--- src/rtl/cpu_pkg.sv ---
// cpu_pkg: shared widths, fetch FSM states and PC control encodings.
// Provides:
//   ADDR_WIDTH, INSTR_WIDTH - instruction address / instruction word widths
//   fetch_state_t           - fetch FSM state (IDLE=0, BUSY=1, DROP=2)
//   pc_op_t                 - PC control select, shared with the program counter
package cpu_pkg;
    localparam int ADDR_WIDTH  = 16;
    localparam int INSTR_WIDTH = 16;

    typedef enum logic [1:0] {
        IDLE = 2'd0,
        BUSY = 2'd1,
        DROP = 2'd2
    } fetch_state_t;

    typedef enum logic [1:0] {
        PC_HOLD   = 2'd0,
        INCREMENT = 2'd1,
        REL_JUMP  = 2'd2,
        ABS_JUMP  = 2'd3
    } pc_op_t;
endpackage

--- src/rtl/fetch_queue.sv ---
// fetch_queue: circular FIFO with flush, feeding fetched instructions to decode.
// Ports:
//   clk, reset       - clock, synchronous active-high reset
//   flush_i          - empty the queue; wins over push_i and pop_i
//   push_i, data_i   - write data_i at the tail
//   pop_i            - drop the head entry
//   head_o           - head entry, or the last head shown once the queue empties
//   valid_o          - queue non-empty
//   count_o          - number of stored entries
module fetch_queue #(
    parameter int DEPTH = 2,
    parameter int WIDTH = 32
) (
    input  logic                       clk,
    input  logic                       reset,
    input  logic                       flush_i,
    input  logic                       push_i,
    input  logic                       pop_i,
    input  logic [WIDTH-1:0]           data_i,
    output logic [WIDTH-1:0]           head_o,
    output logic                       valid_o,
    output logic [$clog2(DEPTH):0]     count_o
);
    localparam int PW = $clog2(DEPTH);
    localparam int CW = PW + 1;

    logic [WIDTH-1:0] mem_q [DEPTH];
    logic [WIDTH-1:0] last_q;
    logic [PW-1:0]    rd_q, wr_q;
    logic [CW-1:0]    count_q;

    always_ff @(posedge clk) begin
        if (reset) begin
            rd_q    <= '0;
            wr_q    <= '0;
            count_q <= '0;
        end else if (flush_i) begin
            rd_q    <= '0;
            wr_q    <= '0;
            count_q <= '0;
        end else begin
            rd_q    <= rd_q + PW'(pop_i);
            wr_q    <= wr_q + PW'(push_i);
            count_q <= count_q + CW'(push_i) - CW'(pop_i);
        end
    end

    always_ff @(posedge clk) begin
        if (push_i && !flush_i) mem_q[wr_q] <= data_i;
    end

    // Remembers the visible head so the output holds steady after the queue drains.
    always_ff @(posedge clk) begin
        if (reset) last_q <= '0;
        else if (count_q != '0) last_q <= mem_q[rd_q];
    end

    assign valid_o = count_q != '0;
    assign head_o  = valid_o ? mem_q[rd_q] : last_q;
    assign count_o = count_q;
endmodule

--- src/rtl/instruction_fetch.sv ---
// instruction_fetch: issues req/ack instruction reads and queues results for decode.
// Ports:
//   clk, reset                 - clock, synchronous active-high reset
//   pc_addr                    - current PC value
//   pc_hold                    - 1 = PC must hold; 0 only in the cycle an instruction is pushed
//   flush                      - taken branch/jump: drop queued and in-flight instructions
//   imem_req, imem_addr        - registered read request and address
//   imem_ack, imem_rdata       - read data valid strobe and data
//   ir, ir_pc, ir_valid        - queue head instruction, its fetch address, non-empty flag
//   ir_ready                   - decode consumes the head this cycle
module instruction_fetch
    import cpu_pkg::*;
#(
    parameter int QUEUE_DEPTH = 2
) (
    input  logic                   clk,
    input  logic                   reset,
    input  logic [ADDR_WIDTH-1:0]  pc_addr,
    output logic                   pc_hold,
    input  logic                   flush,
    output logic                   imem_req,
    output logic [ADDR_WIDTH-1:0]  imem_addr,
    input  logic                   imem_ack,
    input  logic [INSTR_WIDTH-1:0] imem_rdata,
    output logic [INSTR_WIDTH-1:0] ir,
    output logic [ADDR_WIDTH-1:0]  ir_pc,
    output logic                   ir_valid,
    input  logic                   ir_ready
);
    localparam int CW = $clog2(QUEUE_DEPTH) + 1;
    localparam int EW = INSTR_WIDTH + ADDR_WIDTH;

    fetch_state_t          state_q;
    logic                  req_q;
    logic [ADDR_WIDTH-1:0] addr_q;
    logic [CW-1:0]         count;
    logic [EW-1:0]         head;
    logic                  push, pop, space;

    assign pop     = ir_valid & ir_ready;
    assign push    = (state_q == BUSY) & imem_ack & ~flush;
    // A slot freed by this cycle's pop counts, so a full queue being drained can still issue.
    assign space   = (count - CW'(pop)) < CW'(QUEUE_DEPTH);
    assign pc_hold = ~push;

    // DROP keeps the request alive until the memory answers, then throws the data away.
    always_ff @(posedge clk) begin
        if (reset) begin
            state_q <= IDLE;
            req_q   <= 1'b0;
            addr_q  <= '0;
        end else begin
            case (state_q)
                IDLE: if (!flush && space) begin
                    state_q <= BUSY;
                    req_q   <= 1'b1;
                    addr_q  <= pc_addr;
                end
                BUSY: if (imem_ack) begin
                    state_q <= IDLE;
                    req_q   <= 1'b0;
                end else if (flush) begin
                    state_q <= DROP;
                end
                DROP: if (imem_ack) begin
                    state_q <= IDLE;
                    req_q   <= 1'b0;
                end
                default: begin
                    state_q <= IDLE;
                    req_q   <= 1'b0;
                end
            endcase
        end
    end

    fetch_queue #(
        .DEPTH (QUEUE_DEPTH),
        .WIDTH (EW)
    ) u_queue (
        .clk     (clk),
        .reset   (reset),
        .flush_i (flush),
        .push_i  (push),
        .pop_i   (pop),
        .data_i  ({imem_rdata, addr_q}),
        .head_o  (head),
        .valid_o (ir_valid),
        .count_o (count)
    );

    assign imem_req  = req_q;
    assign imem_addr = addr_q;
    assign ir        = head[EW-1:ADDR_WIDTH];
    assign ir_pc     = head[ADDR_WIDTH-1:0];
endmodule

--- config.mk ---
export PLATFORM = ihp-sg13g2
export DESIGN_NAME = instruction_fetch
export DESIGN_NICKNAME = d
export VERILOG_FILES = /design/src/rtl/cpu_pkg.sv /design/src/rtl/fetch_queue.sv /design/src/rtl/instruction_fetch.sv
export SDC_FILE = /design/constraint.sdc
export NUM_CORES = 1
export LEC_CHECK = 0
export BUFFER_PORTS_ARGS = -buffer_cell sg13g2_buf_1
export CORE_ASPECT_RATIO = 1.25
export CORE_MARGIN = 24
export CORE_UTILIZATION = 56
export CTS_CLUSTER_SIZE = 6
export DETAILED_ROUTE_END_ITERATION = 12
export PLACE_DENSITY = 0.82
export SLEW_MARGIN = 10
export SYNTH_ARGS = -nofsm -noshare
export SYNTH_HDL_FRONTEND = slang
export SYNTH_SLANG_ARGS = --single-unit
--- constraint.sdc ---
create_clock -name clk -period 1.6 [get_ports clk]
set_input_delay 0.16 -clock clk [delete_from_list [all_inputs] [get_ports clk]]
set_output_delay 0.16 -clock clk [all_outputs]
set_load 0.01 [all_outputs]
* After elaboration in Yosys (flattened, before gate mapping)
Memory sizes are Yosys's and may differ from the RTL's. A register that Yosys moved wholly into a read port is not among the register bits.
Index checks and enable logic that the tools add are counted.
** Cells by class
- Reductions and logical operators :: 10
- Add/subtract/negate cells :: 5
- Equality and inequality tests :: 6
- Magnitude comparators :: 1
- Multiplexer cells :: 12
- Shift operators :: 0
- Multipliers :: 0
- Divide/modulo/power cells :: 0
- Bitwise gates (word level) :: 5
** Operators with widths (count)
- $mux 32 :: 1
- $mux 2 :: 4
- $pmux 2 s3 :: 1
- $mux 1 :: 5
- $ne 2x2->1 const B :: 2
- $reduce_and 2->1 :: 2
- $reduce_or 2->1 :: 2
- $sub 2x1->2 :: 2
- $and 1x1->1 :: 3
- $ne 3x3->1 const B :: 1
- $reduce_and 3->1 :: 1
- $add 1x1->1 :: 2
- $add 2x1->2 :: 1
- $eq 2x1->1 const B :: 1
- $eq 2x2->1 const B :: 1
- $logic_and 1x1->1 :: 2
- $logic_not 2->1 :: 1
- $lt 2x2->1 const B :: 1
- $ne 2x1->1 const B :: 1
- $not 1->1 :: 2
- $pmux 1 s2 :: 1
- $reduce_bool 2->1 :: 1
- $logic_not 1->1 :: 1
** Storage, ports and cells
- ROM bits :: 0
- Bits of input ports :: 37
- Output and inout port bits :: 51
- Word-level logic and storage cells :: 47
- Memory bits (writable) :: 64
- Latch bits :: 0
- Memories kept :: 1
- Register bits after elaboration :: 55
** Memories
- u_queue.mem_q :: depth 2, bits a word 32, read ports 1, clocked after memory_dff 1, wr ports 1, line fetch_queue.sv:27 : logic [WIDTH-1:0] mem_q [DEPTH];

* Depth between registers and ports, before layout
Gate-level depths: netlist of the first run.
- Word-level depth :: 7
- Gate-level depth with buffers :: 7
- Gate-level depth less buffers :: 5

* Hierarchy
From an unflattened synthesis of the first run, not the netlist that was laid out.
** Second synthesis, totals
- Cell total of the unflattened synthesis :: 388
- Area total of the unflattened synthesis :: 9812.2 sq um
** Modules (own cells, without submodules)
- fetch_queue :: cells an instance 298, area an instance 8030.5 sq um, sequential area each 4898.9 sq um, times used 1
- instruction_fetch :: cells an instance 90, area an instance 1781.7 sq um, sequential area each 930.8 sq um, times used 1

* Worst setup path before layout of the first run
OpenSTA, ideal clock, no wires.
- Path type :: reg2reg
- Start :: register state_q[0]
- End :: memory u_queue.mem_q[0][10]
- Data required time :: 1.478 ns
- Setup slack :: 0.397 ns
- Data arrival time :: 1.081 ns
- Cell stages (with the launch flop) :: 8
- Cell sequence :: dfrbpq_1 -> buf_16 -> inv_8 -> nor4_2 -> inv_4 -> nor2_2 -> buf_8 -> mux2_1
** On the way
- Longest elaborated chain between the ends :: 6
** Ends and longest elaborated chain
- from (decl) :: line instruction_fetch.sv:33 : fetch_state_t state_q;
- from (signal assigned) :: line instruction_fetch.sv:49 : state_q <= IDLE;
- from (signal assigned) :: line instruction_fetch.sv:55 : state_q <= BUSY;
- from (signal assigned) :: line instruction_fetch.sv:60 : state_q <= IDLE;
- $eq 2x1->1 :: line instruction_fetch.sv:41 : assign push = (state_q == BUSY) & imem_ack & ~flush;
- $and 1x1->1 (2 in a row) :: line instruction_fetch.sv:41
- $logic_and 1x1->1 :: line fetch_queue.sv:49 : if (push_i && !flush_i) mem_q[wr_q] <= data_i;
- $mux 1 :: line fetch_queue.sv:49
- $mux 1 (implied by the code) :: line fetch_queue.sv:49
- to (decl) :: line fetch_queue.sv:27
No other way between the ends.

==> results of run 1 <==
==> registers in the layout, summed over array words and instances (netlist names) <==
register,cells
u_queue.mem_q,64
u_queue.wr_q,1
u_queue.rd_q,1
imem_addr,16
u_queue.count_o,2
imem_req,1
u_queue.last_q,32
state_q,2
==> metrics by stage <==
step	instance area, sq um	hold WS (ns)	instances	power (uW)	util [%]
finish	13100	0.0216	697	8930	80.5
floorplan	10400	0.219	510	4680	-
detailed placement	11000	0.310	606	4800	67.4
CTS	13100	0.00757	697	8960	80.3
global route	13100	0.00890	697	9180	80.5
global placement	11000	0.302	606	4780	67.4
==> logic make-up (layout without fill, tap and decap cells) <==
family,count (synthesis),in the layout,share of synthesized area [%]
AOI/OAI and AO/OA,28,28,2.81
and+or+nand+nor,83,83,7.44
buffers and inverters,30,217,3.73
xor gates and xnor gates,3,3,0.456
DFF,119,119,61.1
other,1,119,0.0761
muxes,128,128,24.4
==> layout make-up <==
type / instances / area [sq um]
clock buffer: 49 / 1500
clock inverter: 9 / 49.0
fill: 572 / 3180
inverter: 5 / 50.8
multi-input combinational: 242 / 3350
sequential: 119 / 5830
tie: 119 / 864
timing repair buffer: 154 / 1490
==> power by group through the flow <==
| stage | Clock [uW] | Combinational (uW) | Sequential [uW] |
|---|---|---|---|
| floorplan | 0 | 294 | 4390 |
| global placement | 0 | 372 | 4410 |
| detailed placement | 0 | 382 | 4420 |
| CTS | 4130 | 439 | 4390 |
| global route | 4280 | 492 | 4410 |
| finish | 4100 | 444 | 4390 |
==> placed cells by master, fill, tap and decap left out, types with 2 or more instances in the layout <==
master and instances:
buf_16 16, and2_1 3, mux2_2 2, buf_2 5, dlygate4sd3_1 33, nor2_1 3
o21ai_1 4, inv_4 2, dfrbpq_1 117, nand2_1 34, buf_8 35, mux2_1 126
xnor2_1 3, a21oi_1 21, inv_1 11, dfrbpq_2 2, nand2b_1 2, nor2b_1 34
buf_1 110, tiehi 119, buf_4 4
==> layer usage <==
metal	up-vias	wire length, um
Metal2	1546	9860
Metal3	35	7270
Metal5	-	0
Metal1	1935	-
Metal4	0	160
==> worst paths after layout <==
path,cells past startpoint,slack [ns],startpoint,endpoint
setup reg to reg,7,0.16,state_q[0],u_queue.mem_q[0][22]
setup / recovery,5,0.11,u_queue.rd_q,ir_pc[2]
hold reg to reg,1,0.32,u_queue.mem_q[0][24],u_queue.mem_q[0][24]
hold / removal,2,0.02,flush,state_q[0]
==> worst reg2reg max path, stage by stage, from the launching register on <==
cell and delay, ns:
dfrbpq_1 0.30, inv_8 0.04, nor4_2 0.29, inv_4 0.09, nor2_2 0.09, buf_2 0.14, buf_2 0.18, mux2_1 0.19
==> what timing repair did <==
action | CTS | global route
hold endpoints to repair | 45 | 0
hold buffers | 33 | 0
endpoints found under the setup margin | 9 | 21
gates resized for setup | 3 | 7
==> impl_metrics.yaml, run 1 <==
die:
  io_pins: 88
  start_util_pct: 58.5
  row_count: 37
  fp.dieH_um: 194
  die_w_um: 165
  well_tap_count: 0
  core_sq_mm: 0.0163
  dieArea_sq_mm: 0.0319
routing:
  wirelength_um: 17300
  wl_per_cell_um: 24.8
  dr.pass1.iters: 4
  first_iter_violations: 130
  ant_nets: 0
  viasPerCell: 5.04
  route.detailed.drc: 0
  vias: 3516
clocking:
  cts_setup_buffers: 0
  clock_latency_ns: 0.36
  cts.sinks: 119
  htreeDepth: 5
  cts_tree: "built"
  clk_pin_slew_ns: 0.02
  clk_path_buf_depth: 3
  cts_buffers: 49
  cts_root_buf: "buf_8"
yosys:
  synth_area_sq_mm: 0.00954
  yosysMostFrequentCell: "mux2_1"
  syn_area_per_cell_sq_um: 24.3
  syn_inst: 392
  synth_top_cells_by_count: "mux2_1 (126), dfrbpq_1 (119), nand2_1 (34), nor2b_1 (34), a21oi_1 (21)"
  synth_cell_type_count: 30
  synth-seq-area-share_pct: 61.1
  ys_ff_latch: 119
  yosys_warnings: 1
  synth_top_cell_area_share_pct: 61.1
  synth_top_flop_cell: "dfrbpq_1"
  yosys.area.top_type: "dfrbpq_1"
  yosys-top-cells-area: "dfrbpq_1 (61%), mux2_1 (24%), nor2b_1 (3.2%)"
sta:
  drv_slew: 0
  setup_slack_ns: 0.110
  setup_tns_ns: 0
  drv_fanout: 1
  finClkSkew_ns: 0.00734
  tightest_slew_ns: 0.300
  post-route-period-util_pct: 93.1
  max_freq_ghz: 0.671
  setup_viol: 0
  hold_violations: 0
  rsz0062_at_grt: "no"
  period_needed_ns: 1.49
  slew_headroom_pct: 88.0
run_status:
  violations: "fanout limit"
  status: "finished, violations left"
grt:
  use_metal2_pct: 20.0
  grt_pass1_vias: 4005
  antenna_found_initial: 0
  grt_pass1_wl_um: 27400
  grt_max_degree: 17
  gr-total-overflow: 0
  global_route.usage.total_pct: 7.68
  grt_use_metal4_pct: 0
  grt_busiest_layer: "Metal2"
  grt_use_metal3_pct: 11.6
critical_path:
  crit_fanout: 8
  critPathKind: "reg -> out"
  path_cells: "buf_8 -> buf_1 -> mux2_1 -> mux2_1 -> buf_1"
  cp_data_required_time_ns: 1.44
  slowest_stage: "dfrbpq_2"
  crit_buf_inv: 3
  crit_arrival_ns: 1.33
  cp_top_family: "buffers and inverters"
  worst_setup_path_end_kind: "primary output"
  start_kind: "register"
  max_stage_delay_ns: 0.25
power_and_ir_drop:
  sw_frac_of_total_pct: 15.6
  pwr_density_cell_mw_per_mm2: 680
  intPower_uw: 7540
  clockPowerShare_pct: 45.9
  p_leak_uw: 0.317
  vdd_drop_max_mv: 5.25
  power_frac_seq_pct: 49.1
  combPwrFrac_pct: 5.0
  p_sw_uw: 1390
placed_design:
  place.gp.congestion: 0.498
  hpwlAfterDp_um: 12500
  dpl_worst_slack_ns: 0.177
  port_buffers: 87
final_layout:
  diodes: 0
  nets: 727
  drive_gt1_share_pct: 10.3
  area_growth_pct: 37.7
worst_hold_path:
  hp-class: "in -> reg"
job:
  max_cap_violations: 0
(Power assumes the default switching activity.)
==> run 2: changes to the inputs <==
--- a/config.mk
+++ b/config.mk
@@ -6,6 +6,7 @@
 export NUM_CORES = 1
 export LEC_CHECK = 0
 export BUFFER_PORTS_ARGS = -buffer_cell sg13g2_buf_1
+export CAP_MARGIN = 20
 export CORE_ASPECT_RATIO = 1.25
 export CORE_MARGIN = 24
 export CORE_UTILIZATION = 56
@@ -15,4 +16,5 @@
 export SLEW_MARGIN = 10
 export SYNTH_ARGS = -nofsm -noshare
 export SYNTH_HDL_FRONTEND = slang
+export SYNTH_HIERARCHICAL = 1
 export SYNTH_SLANG_ARGS = --single-unit
==> run 2 against run 1 <==
Effect of this change: the flow still finishes with violations (fanout limit); sequential cell count unchanged; core utilization shrank 2.8 points; clock skew fell by 0.00082 ns; synthesized cell count fell by 1.0%; clock power is essentially flat; cell count fell by 2.0%; clock-buffer cell count is the same; via count decreased by 0.28%.
==> impl_metrics.yaml, run 2 <==
run_status:
  status: "finished, violations left"
  violations: "fanout limit"
power_and_ir_drop:
  combPwrFrac_pct: 5.4
  p_sw_uw: 1420
  pwr_density_cell_mw_per_mm2: 683
  sw_frac_of_total_pct: 15.8
  vdd_drop_max_mv: 7.43
  p_leak_uw: 0.350
  intPower_uw: 7580
  clockPowerShare_pct: 45.8
  power_frac_seq_pct: 48.9
routing:
  ant_nets: 0
  dr.pass1.iters: 4
  viasPerCell: 5.13
  wl_per_cell_um: 25.7
  route.detailed.drc: 0
  vias: 3506
  wirelength_um: 17600
  first_iter_violations: 135
clocking:
  clock_latency_ns: 0.36
  clk_pin_slew_ns: 0.02
  cts.sinks: 119
  cts_tree: "built"
  cts_buffers: 49
  htreeDepth: 5
  cts_setup_buffers: 0
  cts_root_buf: "buf_8"
  clk_path_buf_depth: 3
final_layout:
  area_growth_pct: 34.4
  diodes: 0
  drive_gt1_share_pct: 11.9
  mostFrequentLayoutCell: "mux2_1"
  mostFrequentLayoutCells: "mux2_1 (138), tiehi (119), dfrbpq_1 (118)"
  num-fill-cells: 633
  regArea_sq_mm: 0.00583
  nets: 713
  multi_input_area_sq_mm: 0.00359
  regMostFlops: "u_queue/mem_q"
  largest_reg_flops: 64
die:
  core_sq_mm: 0.0170
  start_util_pct: 57.9
  fp.dieH_um: 196
  io_pins: 88
  dieArea_sq_mm: 0.0326
  row_count: 38
  die_w_um: 166
  well_tap_count: 0
critical_path:
  critPathKind: "reg -> out"
  crit_fanout: 8
  start_kind: "register"
  worst_setup_path_end_kind: "primary output"
  slowest_stage: "dfrbpq_1"
  path_cells: "or2_1 -> buf_2 -> buf_4 -> mux2_1 -> buf_1"
  crit_arrival_ns: 1.31
  cp_data_required_time_ns: 1.44
  max_stage_delay_ns: 0.22
yosys:
  synth_top_flop_cell: "dfrbpq_1"
  synth-seq-area-share_pct: 59.4
  yosys-top-cells-area: "dfrbpq_1 (59%), mux2_1 (26%), nor2b_1 (6.0%)"
  synth_cell_type_count: 26
  synth_top_cell_area_share_pct: 59.4
  syn_inst: 388
  yosys.area.top_type: "dfrbpq_1"
  yosysMostFrequentCell: "mux2_1"
  ys_ff_latch: 119
  synth_top_cells_by_count: "mux2_1 (138), dfrbpq_1 (119), nor2b_1 (65)"
  syn_area_per_cell_sq_um: 25.3
  yosys_warnings: 4
  synth_area_sq_mm: 0.00981
grt:
  grt_pass1_wl_um: 27400
  grt_max_degree: 17
  grt_pass1_vias: 3903
  gr-total-overflow: 0
  global_route.usage.total_pct: 7.43
  antenna_found_initial: 0
sta:
  setup_slack_ns: 0.134
  drv_slew: 0
  tightest_slew_ns: 0.212
  period_needed_ns: 1.47
  rsz0062_at_grt: "no"
  setup_viol: 0
  hold_violations: 0
  max_freq_ghz: 0.682
  drv_fanout: 1
  finClkSkew_ns: 0.00652
  whs_ns: 0.0264
  slew_headroom_pct: 91.6
  post-route-period-util_pct: 91.6
placed_design:
  place.gp.congestion: 0.513
  hpwlAfterDp_um: 13000
  port_buffers: 87
  dpl_worst_slack_ns: -0.0154
worst_hold_path:
  hp-class: "in -> reg"
job:
  max_cap_violations: 0
==> run 2: changes by cell type after synthesis, moves of 4 or more <==
cell / change
a21oi_1: -21
buf_1: -4
buf_8: +7
mux2_1: +12
mux2_2: +7
nand2_1: -32
nor2b_1: +31
nor3_1: +6
o21ai_1: -4
==> run 2: final timing paths <==
kind                                        endpoint               start  slack, ns  cells past startpoint
worst max-delay path                        ir_pc[4]  u_queue/count_o[0]       0.13                      5
worst min-delay path            u_queue/mem_q[1][25]       imem_rdata[9]       0.03                      2
worst max register to register  u_queue/mem_q[0][16]          state_q[0]       0.14                      8
worst min register to register              imem_req            imem_req       0.31                      2
==> run 2: worst max-delay path, delay by kind of cell (launching register included) <==
kind / cells / cell delay (ns)
mux: 1 / 0.18
simple gates: 1 / 0.12
buf+inv: 3 / 0.42
flops: 1 / 0.22
==> run 2: what timing repair did <==
item                                    CTS  global route
endpoints found under the setup margin   28            28
hold buffers                             16             1
hold endpoints to repair                 26             1
gates resized for setup                   4             9
pin swaps                                 0             0
==> run 2: logic make-up (layout without fill, tap and decap cells) <==
kind of cell,after synthesis,after routing,synth area share [%]
simple gates,85,85,8.17
xor+xnor,5,5,0.740
flops,119,119,59.4
other cells,2,119,0.148
mux,147,147,27.3
buf+inv,28,206,3.92
compound gates,2,2,0.258
==> run 2: routing by layer <==
| metal | global-route usage [%] | vias up | wire, um |
|---|---|---|---|
| Metal1 | - | 1915 | - |
| Metal2 | 20.6 | 1563 | 10700 |
| Metal3 | 10.4 | 28 | 6730 |
| Metal4 | 0 | 0 | 131 |
| Metal5 | 0 | - | 0 |
==> run 2: area by class of cell <==
type	count	share of cell area, %
tie cells	119	6.55
clock inverters	9	0.371
flip-flops and latches	119	44.2
repair buffers	144	10.0
multi-input cells	239	27.2
inverters	4	0.206
clock buffers	49	11.4
==> run 2: power groups by stage <==
stage	combinational [uW]	clock, uW	sequential, uW
global route	530	4310	4420
global placement	433	0	4420
floorplan	337	0	4400
detailed placement	446	0	4430
CTS	478	4160	4400
finish	482	4120	4400
==> run 2: per-stage QoR <==
stage	total power, uW	util, %	TNS, ns	instances	area, sq um
after floorplan	4740	-	0	505	10700
after global placement	4850	66.7	0	607	11300
after detailed placement	4880	66.7	-0.0764	608	11300
after CTS	9030	77.5	-0.425	682	13100
after global routing	9250	77.8	0	683	13200
final	9000	77.8	0	683	13200
==> run 3: changes to the inputs <==
--- a/config.mk
+++ b/config.mk
@@ -5,13 +5,13 @@
 export SDC_FILE = /design/constraint.sdc
 export NUM_CORES = 1
 export LEC_CHECK = 0
-export BUFFER_PORTS_ARGS = -buffer_cell sg13g2_buf_1
 export CAP_MARGIN = 20
 export CORE_ASPECT_RATIO = 1.25
 export CORE_MARGIN = 24
-export CORE_UTILIZATION = 56
-export CTS_CLUSTER_SIZE = 6
+export CORE_UTILIZATION = 61
+export CTS_CLUSTER_SIZE = 5
 export DETAILED_ROUTE_END_ITERATION = 12
+export DONT_BUFFER_PORTS = 1
 export PLACE_DENSITY = 0.82
 export SLEW_MARGIN = 10
 export SYNTH_ARGS = -nofsm -noshare
==> run 3 against run 2 <==
Effect of this change: critical path type unchanged; non-clock buffer count is 66 lower; largest power group unchanged; via count is 5.2% lower; clock power decreased by 42%; clock-buffer cell count did not move; sequential share of layout area grew 3.6 points; the flow still finishes with violations (fanout limit); cell count fell by 9.7%.
==> impl_metrics.yaml, run 3 (synthesis gave the netlist of run 2 again) <==
run_status:
  status: "finished, violations left"
  violations: "fanout limit"
clocking:
  htreeDepth: 5
  cts_root_buf: "buf_4"
  clock_latency_ns: 0.42
  cts.sinks: 119
  cts_tree: "built"
  clk_pin_slew_ns: 0.04
  clk_path_buf_depth: 3
  cts_buffers: 49
final_layout:
  regArea_sq_mm: 0.00583
  nets: 647
  regMostFlops: "u_queue/mem_q"
  area_growth_pct: 24.4
  postLayoutCellArea_sq_mm: 0.0122
  drive_gt1_share_pct: 12.8
  num-fill-cells: 522
  multi_input_area_sq_mm: 0.00358
  largest_reg_flops: 64
  mostFrequentLayoutCell: "mux2_1"
  mostFrequentLayoutCells: "mux2_1 (138), tiehi (119), dfrbpq_1 (118)"
  diodes: 0
routing:
  route.detailed.drc: 0
  wl_metal4_um: 203
  viasPerCell: 5.39
  dr_wl_metal3_um: 7030
  wirelength_um: 17100
  metal2_length_um: 9840
  ant_nets: 0
  first_iter_violations: 135
  vias: 3324
  dr.pass1.iters: 5
  wl_per_cell_um: 27.7
grt:
  grt_pass1_wl_um: 26100
  global_route.usage.total_pct: 7.63
  grt_pass1_vias: 3626
  grt_max_degree: 71
  antenna_found_initial: 0
  gr-total-overflow: 0
placed_design:
  hpwlAfterDp_um: 11500
  dpl_worst_slack_ns: 0.181
  place.gp.congestion: 0.498
  port_buffers: 0
  placed_area_sq_mm: 0.0106
job:
  max_cap_violations: 0
worst_hold_path:
  hold_end: "u_queue/mem_q[0][18]"
  hp-class: "in -> reg"
  hold_path_startpoint: "flush"
  worstHoldPathCells: 3
die:
  fp.dieH_um: 190
  io_pins: 88
  well_tap_count: 0
  dieArea_sq_mm: 0.0306
  start_util_pct: 63.7
  core_sq_mm: 0.0154
  die_w_um: 161
  row_count: 36
critical_path:
  slowest_stage: "mux2_1"
  reg2regPathDepth: 7
  max_stage_delay_ns: 0.28
  reg2reg_slack_ns: 0.16
  crit_buf_inv: 1
  start_kind: "register"
  worst_setup_path_end_kind: "primary output"
  r2r-end: "u_queue/mem_q[0][0]"
  cp_top_family: "multiplexers"
  r2r-start: "state_q[0]"
  crit_fanout: 8
  critPathKind: "reg -> out"
  path_cells: "or2_1 -> buf_1 -> mux2_1"
  crit_arrival_ns: 1.32
  cp_data_required_time_ns: 1.44
sta:
  tightest_slew_ns: 0.352
  post-route-period-util_pct: 92.8
  period_needed_ns: 1.48
  hold_violations: 0
  drv_slew: 0
  drv_fanout: 1
  finClkSkew_ns: 0.00966
  setup_slack_ns: 0.116
  slew_headroom_pct: 86.0
  setup_viol: 0
  max_freq_ghz: 0.674
power_and_ir_drop:
  vdd_drop_max_mv: 7.32
  pwr_density_cell_mw_per_mm2: 592
  p_leak_uw: 0.302
==> run 3: cell count changes in the layout (fill, tap and decap cells not counted), sizes merged <==
cell / previous run / this run
dlygate4sd3: 17 / 37
buf: 176 / 90
==> run 3: stage by stage <==
step / hold WS, ns / power [uW] / instances / utilization [%] / TNS, ns
after floorplan: 0.219 / 4740 / 505 / - / 0
after global placement: 0.221 / 4780 / 507 / 68.5 / 0
after detailed placement: 0.229 / 4800 / 507 / 68.5 / 0
after CTS: 0.0386 / 7240 / 602 / 78.4 / 0
after global routing: 0.0378 / 7480 / 617 / 79.2 / -0.000492
final: 0.0498 / 7230 / 617 / 79.2 / 0
==> run 3: report_power, final <==
part / switching (uW) / total [uW] / internal (uW)
Sequential: 90.5 / 4390 / 4300
Combinational: 165 / 454 / 289
Clock: 882 / 2380 / 1500
==> run 3: timing repair <==
action                                  CTS  global route
endpoints found under the setup margin   10            28
cloned                                    0             0
hold buffers                             37             0
setup buffers                             0             0
hold endpoints to repair                 87             0
gates resized for setup                   3             5
==> run 3: worst max path at each step <==
stage | start | to | slack, ns | depth (start not counted)
detailed placement | u_queue/count_o[1] | imem_addr[2] | 0.18 | 6
CTS | u_queue/rd_q | ir[9] | 0.004 | 4
global placement | state_q[0] | u_queue/mem_q[0][0] | 0.20 | 7
global route | u_queue/count_o[1] | ir[3] | -0.0005 | 4
floorplan | u_queue/count_o[0] | imem_addr[5] | 0.12 | 8
finish | u_queue/count_o[1] | ir_pc[15] | 0.12 | 3
==> run 3: cell type report <==
cell class | instances | area share [%]
sequential | 119 | 47.8
multi-input combinational | 239 | 29.4
inverter | 4 | 0.223
tie | 119 | 7.08
clock inverter | 9 | 0.401
clock buffer | 49 | 7.02
timing repair buffer | 78 | 8.13
==> run 3: worst min-delay path, stage by stage <==
cell and delay (ns):
nor3_2 0.03, buf_2 0.12, mux2_1 0.11
==> run 3: per-layer routing <==
metal	track usage, %	share of wire (%)	vias up
Metal1	-	-	1766
Metal2	20.3	58	1520
Metal3	11.3	41	38
Metal5	0	0	-
Metal4	0	1.2	0
